## src/rtl/uart_tx.sv

```systemverilog
`default_nettype none
// ============================================================================
//  Module   : uart_tx
//  Purpose  : FIFO-buffered UART transmitter, LSB-first 8N1 frames.
//             Define UART_TX_PARITY_EN to add an even-parity bit (8E1).
//  Revision : 1.0  initial release
// ============================================================================
module uart_tx #(
    parameter int CLK_FREQ     = 50_000_000,
    parameter int BAUD         = 9600,
    parameter int BAUD_CNT_MAX = CLK_FREQ / BAUD,
    parameter int FIFO_DEPTH   = 4
) (
    input  logic       clk,
    input  logic       rst_n,
    input  logic [7:0] pi_data,
    input  logic       pi_flag,
    output logic       tx_pin,
    output logic       tx_busy,
    output logic       fifo_full
);

    localparam int c_ADDR_W = $clog2(FIFO_DEPTH);
    localparam int c_CNT_W  = (BAUD_CNT_MAX > 1) ? $clog2(BAUD_CNT_MAX) : 1;

    localparam logic [c_CNT_W-1:0]  c_CNT_LAST = c_CNT_W'(BAUD_CNT_MAX - 1);
    localparam logic [c_CNT_W-1:0]  c_CNT_ONE  = c_CNT_W'(1);
    localparam logic [c_ADDR_W:0]   c_PTR_ONE  = (c_ADDR_W + 1)'(1);

`ifdef UART_TX_PARITY_EN
    typedef enum logic [2:0] {
        S_IDLE   = 3'd0,
        S_START  = 3'd1,
        S_DATA   = 3'd2,
        S_PARITY = 3'd3,
        S_STOP   = 3'd4
    } state_t;
`else
    typedef enum logic [1:0] {
        S_IDLE  = 2'd0,
        S_START = 2'd1,
        S_DATA  = 2'd2,
        S_STOP  = 2'd3
    } state_t;
`endif

    // ------------------------------------------------------------------
    // Byte buffer
    // ------------------------------------------------------------------
    logic [7:0]          r_mem [FIFO_DEPTH];
    logic [c_ADDR_W:0]   r_wr_ptr;
    logic [c_ADDR_W:0]   r_rd_ptr;
    logic                w_empty;
    logic                w_full;
    logic                w_wr;
    logic                w_pop;
    logic [7:0]          w_head;

    assign w_empty = (r_wr_ptr == r_rd_ptr);
    assign w_full  = (r_wr_ptr[c_ADDR_W] != r_rd_ptr[c_ADDR_W]) &&
                     (r_wr_ptr[c_ADDR_W-1:0] == r_rd_ptr[c_ADDR_W-1:0]);
    // A write on a full buffer is dropped even if a pop frees a slot this edge.
    assign w_wr    = pi_flag && !w_full;
    assign w_head  = r_mem[r_rd_ptr[c_ADDR_W-1:0]];

    always_ff @(posedge clk) begin
        if (w_wr) begin
            r_mem[r_wr_ptr[c_ADDR_W-1:0]] <= pi_data;
        end
    end

    always_ff @(posedge clk or negedge rst_n) begin
        if (!rst_n) begin
            r_wr_ptr <= '0;
            r_rd_ptr <= '0;
        end else begin
            if (w_wr) begin
                r_wr_ptr <= r_wr_ptr + c_PTR_ONE;
            end
            if (w_pop) begin
                r_rd_ptr <= r_rd_ptr + c_PTR_ONE;
            end
        end
    end

    // ------------------------------------------------------------------
    // Serialiser
    // ------------------------------------------------------------------
    state_t              r_state;
    state_t              w_state_nxt;
    logic                r_tx_pin;
    logic                w_tx_nxt;
    logic                r_tx_busy;
    logic                w_busy_nxt;
    logic [2:0]          r_bit_idx;
    logic [2:0]          w_bit_nxt;
    logic [7:0]          r_shift;
    logic [c_CNT_W-1:0]  r_baud_cnt;
    logic                w_bit_end;
    logic                w_cnt_clr;

    assign w_bit_end = (r_baud_cnt == c_CNT_LAST);

    always_comb begin
        w_state_nxt = r_state;
        w_tx_nxt    = r_tx_pin;
        w_busy_nxt  = r_tx_busy;
        w_bit_nxt   = r_bit_idx;
        w_pop       = 1'b0;
        w_cnt_clr   = 1'b0;

        case (r_state)
            S_IDLE: begin
                w_tx_nxt   = 1'b1;
                w_busy_nxt = 1'b0;
                if (!w_empty) begin
                    w_pop       = 1'b1;
                    w_tx_nxt    = 1'b0;
                    w_busy_nxt  = 1'b1;
                    w_cnt_clr   = 1'b1;
                    w_state_nxt = S_START;
                end
            end

            S_START: begin
                if (w_bit_end) begin
                    w_cnt_clr   = 1'b1;
                    w_bit_nxt   = 3'd0;
                    w_tx_nxt    = r_shift[0];
                    w_state_nxt = S_DATA;
                end
            end

            S_DATA: begin
                if (w_bit_end) begin
                    w_cnt_clr = 1'b1;
                    if (r_bit_idx == 3'd7) begin
`ifdef UART_TX_PARITY_EN
                        w_tx_nxt    = ^r_shift;
                        w_state_nxt = S_PARITY;
`else
                        w_tx_nxt    = 1'b1;
                        w_state_nxt = S_STOP;
`endif
                    end else begin
                        w_bit_nxt = r_bit_idx + 3'd1;
                        w_tx_nxt  = r_shift[w_bit_nxt];
                    end
                end
            end

`ifdef UART_TX_PARITY_EN
            S_PARITY: begin
                if (w_bit_end) begin
                    w_cnt_clr   = 1'b1;
                    w_tx_nxt    = 1'b1;
                    w_state_nxt = S_STOP;
                end
            end
`endif

            S_STOP: begin
                if (w_bit_end) begin
                    w_cnt_clr = 1'b1;
                    // Chain straight into the next frame when a byte is waiting.
                    if (!w_empty) begin
                        w_pop       = 1'b1;
                        w_tx_nxt    = 1'b0;
                        w_state_nxt = S_START;
                    end else begin
                        w_tx_nxt    = 1'b1;
                        w_busy_nxt  = 1'b0;
                        w_state_nxt = S_IDLE;
                    end
                end
            end

            default: begin
                w_tx_nxt    = 1'b1;
                w_busy_nxt  = 1'b0;
                w_state_nxt = S_IDLE;
            end
        endcase
    end

    always_ff @(posedge clk or negedge rst_n) begin
        if (!rst_n) begin
            r_state    <= S_IDLE;
            r_tx_pin   <= 1'b1;
            r_tx_busy  <= 1'b0;
            r_bit_idx  <= 3'd0;
            r_shift    <= 8'd0;
            r_baud_cnt <= '0;
        end else begin
            r_state   <= w_state_nxt;
            r_tx_pin  <= w_tx_nxt;
            r_tx_busy <= w_busy_nxt;
            r_bit_idx <= w_bit_nxt;
            if (w_pop) begin
                r_shift <= w_head;
            end
            if (w_cnt_clr || (r_state == S_IDLE)) begin
                r_baud_cnt <= '0;
            end else begin
                r_baud_cnt <= r_baud_cnt + c_CNT_ONE;
            end
        end
    end

    assign tx_pin    = r_tx_pin;
    assign tx_busy   = r_tx_busy;
    assign fifo_full = w_full;

endmodule
`default_nettype wire
```

## config.mk

```make
export PLATFORM = ihp-sg13g2
export DESIGN_NAME = uart_tx
export DESIGN_NICKNAME = d
export VERILOG_FILES = /design/src/rtl/uart_tx.sv
export SDC_FILE = /design/constraint.sdc
export NUM_CORES = 1
export LEC_CHECK = 0
export BUFFER_PORTS_ARGS = -buffer_cell sg13g2_buf_2
export CAP_MARGIN = 20
export CORE_ASPECT_RATIO = 0.8
export CORE_UTILIZATION = 45
export CTS_CLUSTER_DIAMETER = 200
export DETAILED_ROUTE_END_ITERATION = 7
export PLACE_DENSITY = 0.66
export SYNTH_ARGS = -nofsm -noshare
export SYNTH_HDL_FRONTEND = slang
export SYNTH_SLANG_ARGS = --single-unit
```

## constraint.sdc

```tcl
create_clock -name clk -period 1 [get_ports clk]
set_input_delay 0 -clock clk [delete_from_list [all_inputs] [get_ports clk]]
set_output_delay 0 -clock clk [all_outputs]
set_load 0.01 [all_outputs]
```

==> impl_metrics.json, run 1 <==
{
  "cts_tree": "done",
  "worst_pin_slew_ns": 0.2475,
  "dr.pass1.iters": 4,
  "period_minus_slack_ns": 1.162,
  "core_um2": 12360,
  "synth_commonest_cells": "dfrbpq_1 (66), mux2_1 (43), nor2_1 (19), nand2_1 (15), xnor2_1 (13)",
  "worstPathCellList": "nand2b_1, nor4_2, nand4_1, buf_1, a221oi_1, xor2_1",
  "power.density_nw_per_um2": 1406,
  "num-nets-final": 411,
  "clk_latency_ns": 0.33,
  "antennaDiodeCount": 0,
  "critical_path_required_ns": 1.21,
  "cts_made_buffers": 17,
  "synth.most_common_cell": "dfrbpq_1",
  "drc_errors": 0,
  "die_w_um": 161.3,
  "clock_path_buffers": 2,
  "cp_num_buf_inv": 1,
  "drtIter0Drc": 121,
  "syn_avg_cell_area_um2": 22.36,
  "port_buffers": 13,
  "p_leak_uw": 0.3632,
  "io_pins": 14,
  "n_fill_cell": 634,
  "routed_wl_um": 8875,
  "worst_setup_path_end_kind": "flop",
  "grt_max_degree": 17,
  "avgRoutedWirePerCell_um": 21.54,
  "yosysTopAreaCellShare": 0.5627,
  "dr_total_vias": 2217,
  "initial_core_util": 0.4649,
  "dp_hpwl_um": 6613,
  "synth_top_cell_by_area": "dfrbpq_1",
  "hold_violations": 0,
  "synthCells": 257,
  "ys_types": 33,
  "slew_headroom": 0.9013,
  "crit_type": "flop to flop",
  "track_usage": 0.06060,
  "fin_ws_ns": -0.1615,
  "ys_seq_elements": 66,
  "place.gp.congestion": 0.4531,
  "r2r_setup_slack_ns": -0.16,
  "drt-vias-per-instance": 5.381,
  "outcome": "finished, violations left",
  "cap_violations": 0,
  "syn-cell-area_um2": 5746,
  "metal2_length_um": 4685,
  "critPathSlowestCell": "nand4_1",
  "taps": 0,
  "fp.dieArea_um2": 21950,
  "report.final.slew_viol_count": 0,
  "yosysWarnings": 1,
  "crit_arrival_ns": 1.37,
  "dr_wl_metal4_um": 159,
  "fin_util": 0.5934,
  "clk_pin_slew_ns": 0.03,
  "worst_setup_path_start_kind": "flop",
  "grt_pass1_wl_um": 14770,
  "ys.flop_type": "dfrbpq_1",
  "drive_gt1_frac": 0.1456,
  "finalClockSkew_ns": 0.003234,
  "cts.sinks": 66,
  "first_global_vias": 2469,
  "synth_area_leaders": "dfrbpq_1 (56%), mux2_1 (14%), mux4_1 (5.3%)",
  "setup_viol": 62,
  "row_count": 26,
  "worstPathMaxFanout": 2,
  "ant_nets": 0,
  "min_period_over_period": 1.162,
  "total_power_uw": 10310,
  "die_y_um": 136.1,
  "holdWs_ns": 0.03377,
  "rsz0062_at_grt": "true",
  "critical_path.top_delay_family": "simple AND/OR/NAND/NOR gates",
  "drv_fanout": 1,
  "fin_tns_setup_ns": -4.462,
  "grt_overflow": 0,
  "holdCritPathClass": "primary input to async pin",
  "seq_area_frac_synth": 0.5627,
  "antenna_found_initial": 0,
  "syn2layout_area_growth_pct": 27.63,
  "htree_levels": 4,
  "failed_checks": "max-fanout violations, negative setup slack",
  "peakVddDrop_mv": 14.30,
  "slowest_delay_ns": 0.21,
  "fmax_mhz": 860.9,
  "dr_wl_metal3_um": 4031,
  "cts-root-buf": "buf_4"
}
flip-flops by register name, indices dropped and copies added (netlist names):
| signal | cells |
|---|---|
| tx_busy | 1 |
| r_rd_ptr | 3 |
| r_bit_idx | 3 |
| r_baud_cnt | 13 |
| r_wr_ptr | 3 |
| tx_pin | 1 |
| r_shift | 8 |
| r_mem | 32 |
| r_state | 2 |
power breakdown:
part           switching, µW  total [µW]  internal (µW)
clock                    781        2030           1250
sequential               365        5440           5070
combinational           1100        2840           1740
through the flow:
stage | std cells | worst slack, ns | instance area, µm²
floorplan | 288 | -0.1081 | 5993
global placement | 363 | -0.1395 | 6586
detailed placement | 363 | -0.1637 | 6586
CTS | 408 | -0.1684 | 7292
global route | 412 | -0.2575 | 7334
finish | 412 | -0.1615 | 7334
layout make-up:
cell class              instances  area [µm²]  area share
flip-flops and latches         66        3242      0.4421
multi-input cells             166        2326      0.3172
repair buffers                106        1003      0.1368
clock buffers                  17       391.9     0.05344
tie cells                      32       232.2     0.03167
clock inverters                14       76.20     0.01039
inverters                      11       61.69    0.008412
cells by family after synthesis:
| kind of cell | after synthesis | share of synthesized area |
|---|---|---|
| flip-flops | 66 | 0.5627 |
| buffers and inverters | 24 | 0.03631 |
| multiplexers | 51 | 0.1888 |
| XOR/XNOR | 22 | 0.05557 |
| AND/OR/NAND/NOR | 75 | 0.1206 |
| other | 1 | 0.001263 |
| AO/OA/AOI/OAI | 18 | 0.03472 |
path summary, 6_finish.rpt:
path | startpoint | endpoint | depth (start not counted)
hold reg to reg | r_shift[7] | r_shift[7] | 1
setup reg to reg | r_baud_cnt[11] | r_rd_ptr[2] | 6
max in group asynchronous | rst_n | r_baud_cnt[8] | 2
min in group clk | pi_data[0] | r_mem[0][0] | 3
hold / removal | rst_n | r_baud_cnt[11] | 2
setup / recovery | r_baud_cnt[11] | r_rd_ptr[2] | 6
cell usage in the layout (no fill, tap or decap), types with 5 or more instances in the layout:
cell and count:
mux2_1 43, a21oi_1 5, dlygate4sd3_1 9, nand2_1 15, a221oi_1 5, buf_8 22, dfrbpq_1 61, nand4_1 6
buf_2 18, xor2_1 9, inv_1 24, nor2_1 19, nand3_1 5, buf_1 70, xnor2_1 13, o21ai_1 5
tiehi 32, and2_1 7, dfrbpq_2 5, mux4_1 8
metal layers:
| layer | share of wire | GRT usage | vias up |
|---|---|---|---|
| Metal2 | 0.53 | 0.1515 | 951 |
| Metal4 | 0.018 | 0 | 0 |
| Metal1 | - | - | 1236 |
| Metal5 | 0 | 0 | - |
| Metal3 | 0.45 | 0.09806 | 30 |
what timing repair did:
action / in CTS / in global routing
hold endpoints to repair: 33 / 0
cloned: 0 / 0
pin swaps: 8 / 4
setup buffers: 5 / 4
hold buffers: 9 / 0
endpoints found under the setup margin: 63 / 64
gates resized for setup: 12 / 3
(Power assumes the default switching activity.)
==> run 2: changes to the inputs <==
==> config.mk (replaced) <==
export PLATFORM = ihp-sg13g2
export DESIGN_NAME = uart_tx
export DESIGN_NICKNAME = d
export VERILOG_FILES = /design/src/rtl/uart_tx.sv
export SDC_FILE = /design/constraint.sdc
export NUM_CORES = 1
export LEC_CHECK = 0
export CAP_MARGIN = 20
export CELL_PAD_IN_SITES_DETAIL_PLACEMENT = 0
export CELL_PAD_IN_SITES_GLOBAL_PLACEMENT = 1
export CORE_ASPECT_RATIO = 0.8
export CORE_UTILIZATION = 45
export CTS_CLUSTER_DIAMETER = 200
export DETAILED_ROUTE_END_ITERATION = 7
export DONT_BUFFER_PORTS = 1
export HOLD_SLACK_MARGIN = 0.08
export PLACE_DENSITY_LB_ADDON = 0.1
export SYNTH_ARGS = -nofsm -noshare
export SYNTH_HDL_FRONTEND = slang
export SYNTH_SLANG_ARGS = --single-unit
==> run 2 against run 1 <==
  * The flow still finishes with violations (max-fanout violations, negative setup slack)
  * Critical path depth is the same
  * Final cell count shrank 1.7%
  * Global-route usage shrank 0.16 points
  * Final area shrank 0.87%
  * Via count shrank 1.6%
  * Hold slack gained 0.19 ns
  * Clock power is essentially flat
  * Wire length grew 0.88%
  * Register-to-register slack gained 0.03 ns
  * Clock-buffer cell count is the same
  * Critical path type unchanged
  * Critical endpoint unchanged
  * Highest routed layer unchanged
==> impl_metrics.json, run 2 (synthesis results as in run 1) <==
{
  "p_int_uw": 8124,
  "fin_ws_ns": -0.1332,
  "antennaDiodeCount": 0,
  "initial_core_util": 0.4649,
  "slowest_delay_ns": 0.19,
  "taps": 0,
  "outcome": "finished, violations left",
  "cts_tree": "done",
  "fmax_mhz": 882.5,
  "grt_pass1_wl_um": 14230,
  "worstPathCellList": "nand2b_1, nor4_2, nand4_1, buf_1, a221oi_1, xor2_1",
  "place.gp.congestion": 0.4581,
  "grt_overflow": 0,
  "drt-vias-per-instance": 5.385,
  "critical_path.top_delay_family": "simple AND/OR/NAND/NOR gates",
  "cts-root-buf": "buf_4",
  "routed_wl_um": 8953,
  "gr-usage-metal2": 0.1280,
  "worst_pin_slew_ns": 0.2720,
  "fp.dieArea_um2": 21950,
  "num-nets-final": 404,
  "dr.pass1.iters": 4,
  "dp_hpwl_um": 6022,
  "critPathSlowestCell": "nand4_1",
  "use_metal4": 0,
  "track_usage": 0.05904,
  "drive_gt1_frac": 0.1333,
  "grt_max_degree": 35,
  "switchingPower_uw": 2263,
  "clock_path_buffers": 2,
  "drc_errors": 0,
  "drtIter0Drc": 73,
  "cts_made_buffers": 17,
  "fin_tns_setup_ns": -3.698,
  "port_buffers": 0,
  "core_um2": 12360,
  "failed_checks": "max-fanout violations, negative setup slack",
  "clk_latency_ns": 0.33,
  "setup_viol": 61,
  "syn2layout_area_growth_pct": 26.52,
  "min_period_over_period": 1.133,
  "peakVddDrop_mv": 13.85,
  "hold_violations": 0,
  "slew_headroom": 0.8915,
  "die_w_um": 161.3,
  "clk_pin_slew_ns": 0.03,
  "worst_setup_path_end_kind": "flop",
  "holdWs_ns": 0.2193,
  "holdCritPathClass": "primary input to flop",
  "first_global_vias": 2382,
  "dr_total_vias": 2181,
  "drv_fanout": 1,
  "largest_register_ff_count": 32,
  "cp_num_buf_inv": 1,
  "ant_nets": 0,
  "dp.cells": 344,
  "avgRoutedWirePerCell_um": 22.11,
  "rsz0062_at_grt": "true",
  "final_cells": 405,
  "power.density_nw_per_um2": 1429,
  "htree_levels": 4,
  "sw_frac_of_total": 0.2179,
  "cts.sinks": 66,
  "worstPathMaxFanout": 2,
  "crit_arrival_ns": 1.34,
  "r2r_setup_slack_ns": -0.13,
  "busiest_layer": "Metal2",
  "die_y_um": 136.1,
  "p_leak_uw": 0.3627,
  "p_clk_frac": 0.194,
  "final_common_cell": "buf_1",
  "layout_common_cells": "buf_1 (72), dfrbpq_1 (60), mux2_1 (43)",
  "share_comb_of_total_power": 0.283,
  "gr-usage-metal3": 0.1100,
  "io_pins": 14,
  "worst_setup_path_start_kind": "flop",
  "crit_type": "flop to flop",
  "report.final.slew_viol_count": 0,
  "period_minus_slack_ns": 1.133,
  "seqPwrFrac": 0.523,
  "cap_violations": 0,
  "finalClockSkew_ns": 0.003810,
  "row_count": 26,
  "antenna_found_initial": 0,
  "critical_path_required_ns": 1.20
}
## run 2: routing by layer
layer   routed length, µm  vias to the layer above
Metal2               4308                      945
Metal1                  -                     1222
Metal5                  0                        -
Metal4                115                        0
Metal3               4528                       14
## run 2: through the flow
stage,area [µm²],worst slack [ns],utilization,power [µW]
2_1_floorplan,5993,-0.1081,-,7348
5_1_grt,7270,-0.2397,0.5882,10920
3_3_place_gp,6418,-0.1589,0.5192,8083
4_1_cts,7172,-0.1534,0.5803,10360
3_5_place_dp,6418,-0.1696,0.5192,8106
6_report,7270,-0.1332,0.5882,10390
## run 2: worst register-to-register path: stages, from the launching register on
cell      delay (ns)
dfrbpq_1        0.17
nand2b_1        0.10
nor4_2          0.15
nand4_1         0.19
buf_1           0.11
a221oi_1        0.14
xor2_1          0.14
## run 2: final timing paths
path | from | endpoint | depth (start not counted)
max | r_baud_cnt[9] | r_rd_ptr[2] | 6
min | pi_data[7] | r_mem[0][7] | 2
max reg2reg | r_baud_cnt[9] | r_rd_ptr[2] | 6
min reg2reg | r_mem[1][2] | r_mem[1][2] | 1
max in group asynchronous | rst_n | r_baud_cnt[4] | 4
min in group asynchronous | rst_n | r_baud_cnt[7] | 2
## run 2: power groups by stage
stage / Clock [µW] / Sequential (µW) / Combinational [µW]
floorplan: 0 / 5400 / 1950
global placement: 0 / 5470 / 2610
detailed placement: 0 / 5470 / 2640
CTS: 2060 / 5440 / 2860
global route: 2190 / 5520 / 3210
finish: 2020 / 5430 / 2940
## run 2: area by class of cell
| type | instances | area (µm²) |
|---|---|---|
| clock inverter | 14 | 76.20 |
| tie | 32 | 232.2 |
| sequential | 66 | 3244 |
| multi-input combinational | 166 | 2332 |
| fill | 656 | 5089 |
| timing repair buffer | 99 | 929.0 |
| inverter | 11 | 65.32 |
| clock buffer | 17 | 391.9 |
## run 2: what timing repair did
action,in CTS,in global routing
hold buffers,10,0
resized for setup,11,10
setup endpoints to repair,62,80
hold endpoints to repair,69,0
pin swaps,9,6
setup buffers,11,6
==> run 3: changes to the inputs <==
--- a/config.mk
+++ b/config.mk
@@ -5,6 +5,7 @@
 export SDC_FILE = /design/constraint.sdc
 export NUM_CORES = 1
 export LEC_CHECK = 0
+export BUFFER_PORTS_ARGS = -buffer_cell sg13g2_buf_2
 export CAP_MARGIN = 20
 export CELL_PAD_IN_SITES_DETAIL_PLACEMENT = 0
 export CELL_PAD_IN_SITES_GLOBAL_PLACEMENT = 1
@@ -12,9 +13,8 @@
 export CORE_UTILIZATION = 45
 export CTS_CLUSTER_DIAMETER = 200
 export DETAILED_ROUTE_END_ITERATION = 7
-export DONT_BUFFER_PORTS = 1
 export HOLD_SLACK_MARGIN = 0.08
-export PLACE_DENSITY_LB_ADDON = 0.1
+export PLACE_DENSITY = 0.81
 export SYNTH_ARGS = -nofsm -noshare
 export SYNTH_HDL_FRONTEND = slang
 export SYNTH_SLANG_ARGS = --single-unit
==> run 3 against run 2 <==
  * The flow still finishes with violations (max-fanout violations, negative setup slack)
  * Clock-buffer cell count unchanged
  * Sequential power about the same
  * Critical endpoint unchanged
  * Sequential share of layout area decreased by 0.72 points
  * Largest power group unchanged
  * Largest cell class unchanged
  * Highest routed layer unchanged
==> impl_metrics.json, run 3 (synthesis results as in run 1) <==
{
  "outcome": "finished, violations left",
  "failed_checks": "max-fanout violations, negative setup slack",
  "reg2regPathDepth": 6,
  "core_um2": 12360,
  "rsz0062_at_grt": "true",
  "die_w_um": 161.3,
  "place.gp.congestion": 0.4657,
  "worst_setup_path_start_kind": "flop",
  "cts_tree": "done",
  "fin_ws_ns": -0.1211,
  "fmax_mhz": 892.0,
  "initial_core_util": 0.4649,
  "slowest_delay_ns": 0.18,
  "grt_max_degree": 17,
  "row_count": 26,
  "min_to": "r_mem[0][1]",
  "n_fill_cell": 650,
  "critical_path_required_ns": 1.21,
  "largest_register_ff_count": 32,
  "antenna_found_initial": 0,
  "port_buffers": 13,
  "die_y_um": 136.1,
  "power.density_nw_per_um2": 1403,
  "clk_pin_slew_ns": 0.03,
  "io_pins": 14,
  "p_leak_uw": 0.3545,
  "num-nets-final": 417,
  "dr.pass1.iters": 4,
  "grt_pass1_wl_um": 14560,
  "drtIter0Drc": 81,
  "drc_errors": 0,
  "grt_overflow": 0,
  "crit_arrival_ns": 1.33,
  "fp.dieArea_um2": 21950,
  "worstPathCellList": "nand2b_1, nor4_2, nand4_1, buf_1, a221oi_1, xor2_1",
  "layout_common_cells": "buf_1 (73), dfrbpq_1 (58), mux2_1 (43)",
  "min_from": "pi_data[1]",
  "final_cells": 418,
  "clock_path_buffers": 2,
  "routed_wl_um": 8952,
  "worstPathMaxFanout": 2,
  "dp.cells": 363,
  "crit-reg2reg-capture": "r_rd_ptr[2]",
  "min_period_over_period": 1.121,
  "finalClockSkew_ns": 0.002603,
  "setup_viol": 54,
  "slew_headroom": 0.9104,
  "dr_total_vias": 2237,
  "worst_pin_slew_ns": 0.2246,
  "worst_setup_path_end_kind": "flop",
  "antennaDiodeCount": 0,
  "ant_nets": 0,
  "hold_depth": 3,
  "dp_slack_ns": -0.1946,
  "dpl_cell_area_um2": 6577,
  "holdCritPathClass": "primary input to flop",
  "avgRoutedWirePerCell_um": 21.42,
  "htree_levels": 4,
  "track_usage": 0.06014,
  "report.final.slew_viol_count": 0,
  "cts.sinks": 66,
  "holdWs_ns": 0.2441,
  "cts_made_buffers": 17,
  "multi_input_area_um2": 2353,
  "syn2layout_area_growth_pct": 28.73,
  "final_common_cell": "buf_1",
  "r2r_setup_slack_ns": -0.12,
  "final_area_um2": 7397,
  "hold_violations": 0,
  "drive_gt1_frac": 0.1699,
  "regArea_um2": 3248,
  "critPathSlowestCell": "dfrbpq_1",
  "fin_util": 0.5985,
  "crit_type": "flop to flop",
  "peakVddDrop_mv": 19.72,
  "period_minus_slack_ns": 1.121,
  "regToRegStartpoint": "r_baud_cnt[9]",
  "first_global_vias": 2485,
  "drv_fanout": 1,
  "dp_hpwl_um": 6383,
  "clk_latency_ns": 0.33,
  "drt-vias-per-instance": 5.352,
  "cap_violations": 0,
  "taps": 0,
  "cts-root-buf": "buf_4"
}
run 3: changes by cell type in the layout (fill, tap and decap cells not counted), sizes merged:
cell,before,now
buf,106,119
run 3: metal layers:
metal	wire (µm)	GRT usage	share of wire	up-vias
Metal2	4824	0.1435	0.54	969
Metal3	4075	0.1023	0.46	20
Metal5	0	0	0	-
Metal1	-	-	-	1248
Metal4	52	0	0.0058	0
run 3: timing repair:
item	in CTS	in global routing
setup buffers	12	5
endpoints found under the hold margin	44	0
cloned	0	0
hold buffers	10	0
gates resized for setup	16	9
pin swaps	14	8
endpoints found under the setup margin	62	64
run 3: layout make-up:
class	instances	area share
Sequential cell	66	0.4390
Multi-Input combinational cell	166	0.3181
Timing Repair Buffer	112	0.1398
Clock buffer	17	0.05298
Tie cell	32	0.03140
Clock inverter	14	0.01030
Inverter	11	0.008339
run 3: worst max-delay path by stage:
stage	startpoint	slack, ns	endpoint
floorplan	r_rd_ptr[0]	-0.11	r_mem[0][0]
global placement	r_rd_ptr[0]	-0.20	r_shift[7]
detailed placement	r_rd_ptr[0]	-0.19	r_shift[7]
CTS	r_baud_cnt[9]	-0.11	r_rd_ptr[2]
global route	r_baud_cnt[9]	-0.19	r_rd_ptr[2]
finish	r_baud_cnt[9]	-0.12	r_rd_ptr[2]
run 3: through the flow:
| stage | power [µW] | setup TNS (ns) |
|---|---|---|
| after floorplan | 7348 | -3.351 |
| after global placement | 8141 | -3.598 |
| after detailed placement | 8196 | -4.118 |
| after CTS | 10360 | -3.286 |
| after global routing | 10920 | -8.638 |
| final | 10380 | -3.766 |
run 3: power breakdown:
| group | total, µW | switching, µW | internal [µW] |
|---|---|---|---|
| combinational | 2900 | 1140 | 1770 |
| sequential | 5450 | 362 | 5090 |
| clock | 2020 | 777 | 1250 |
run 3: critical path: cells and delay by family (launching register included):
family,cells,cell delay (ns)
flops,1,0.18
simple gates,3,0.42
compound gates,1,0.14
xor+xnor,1,0.13
buf+inv,1,0.11
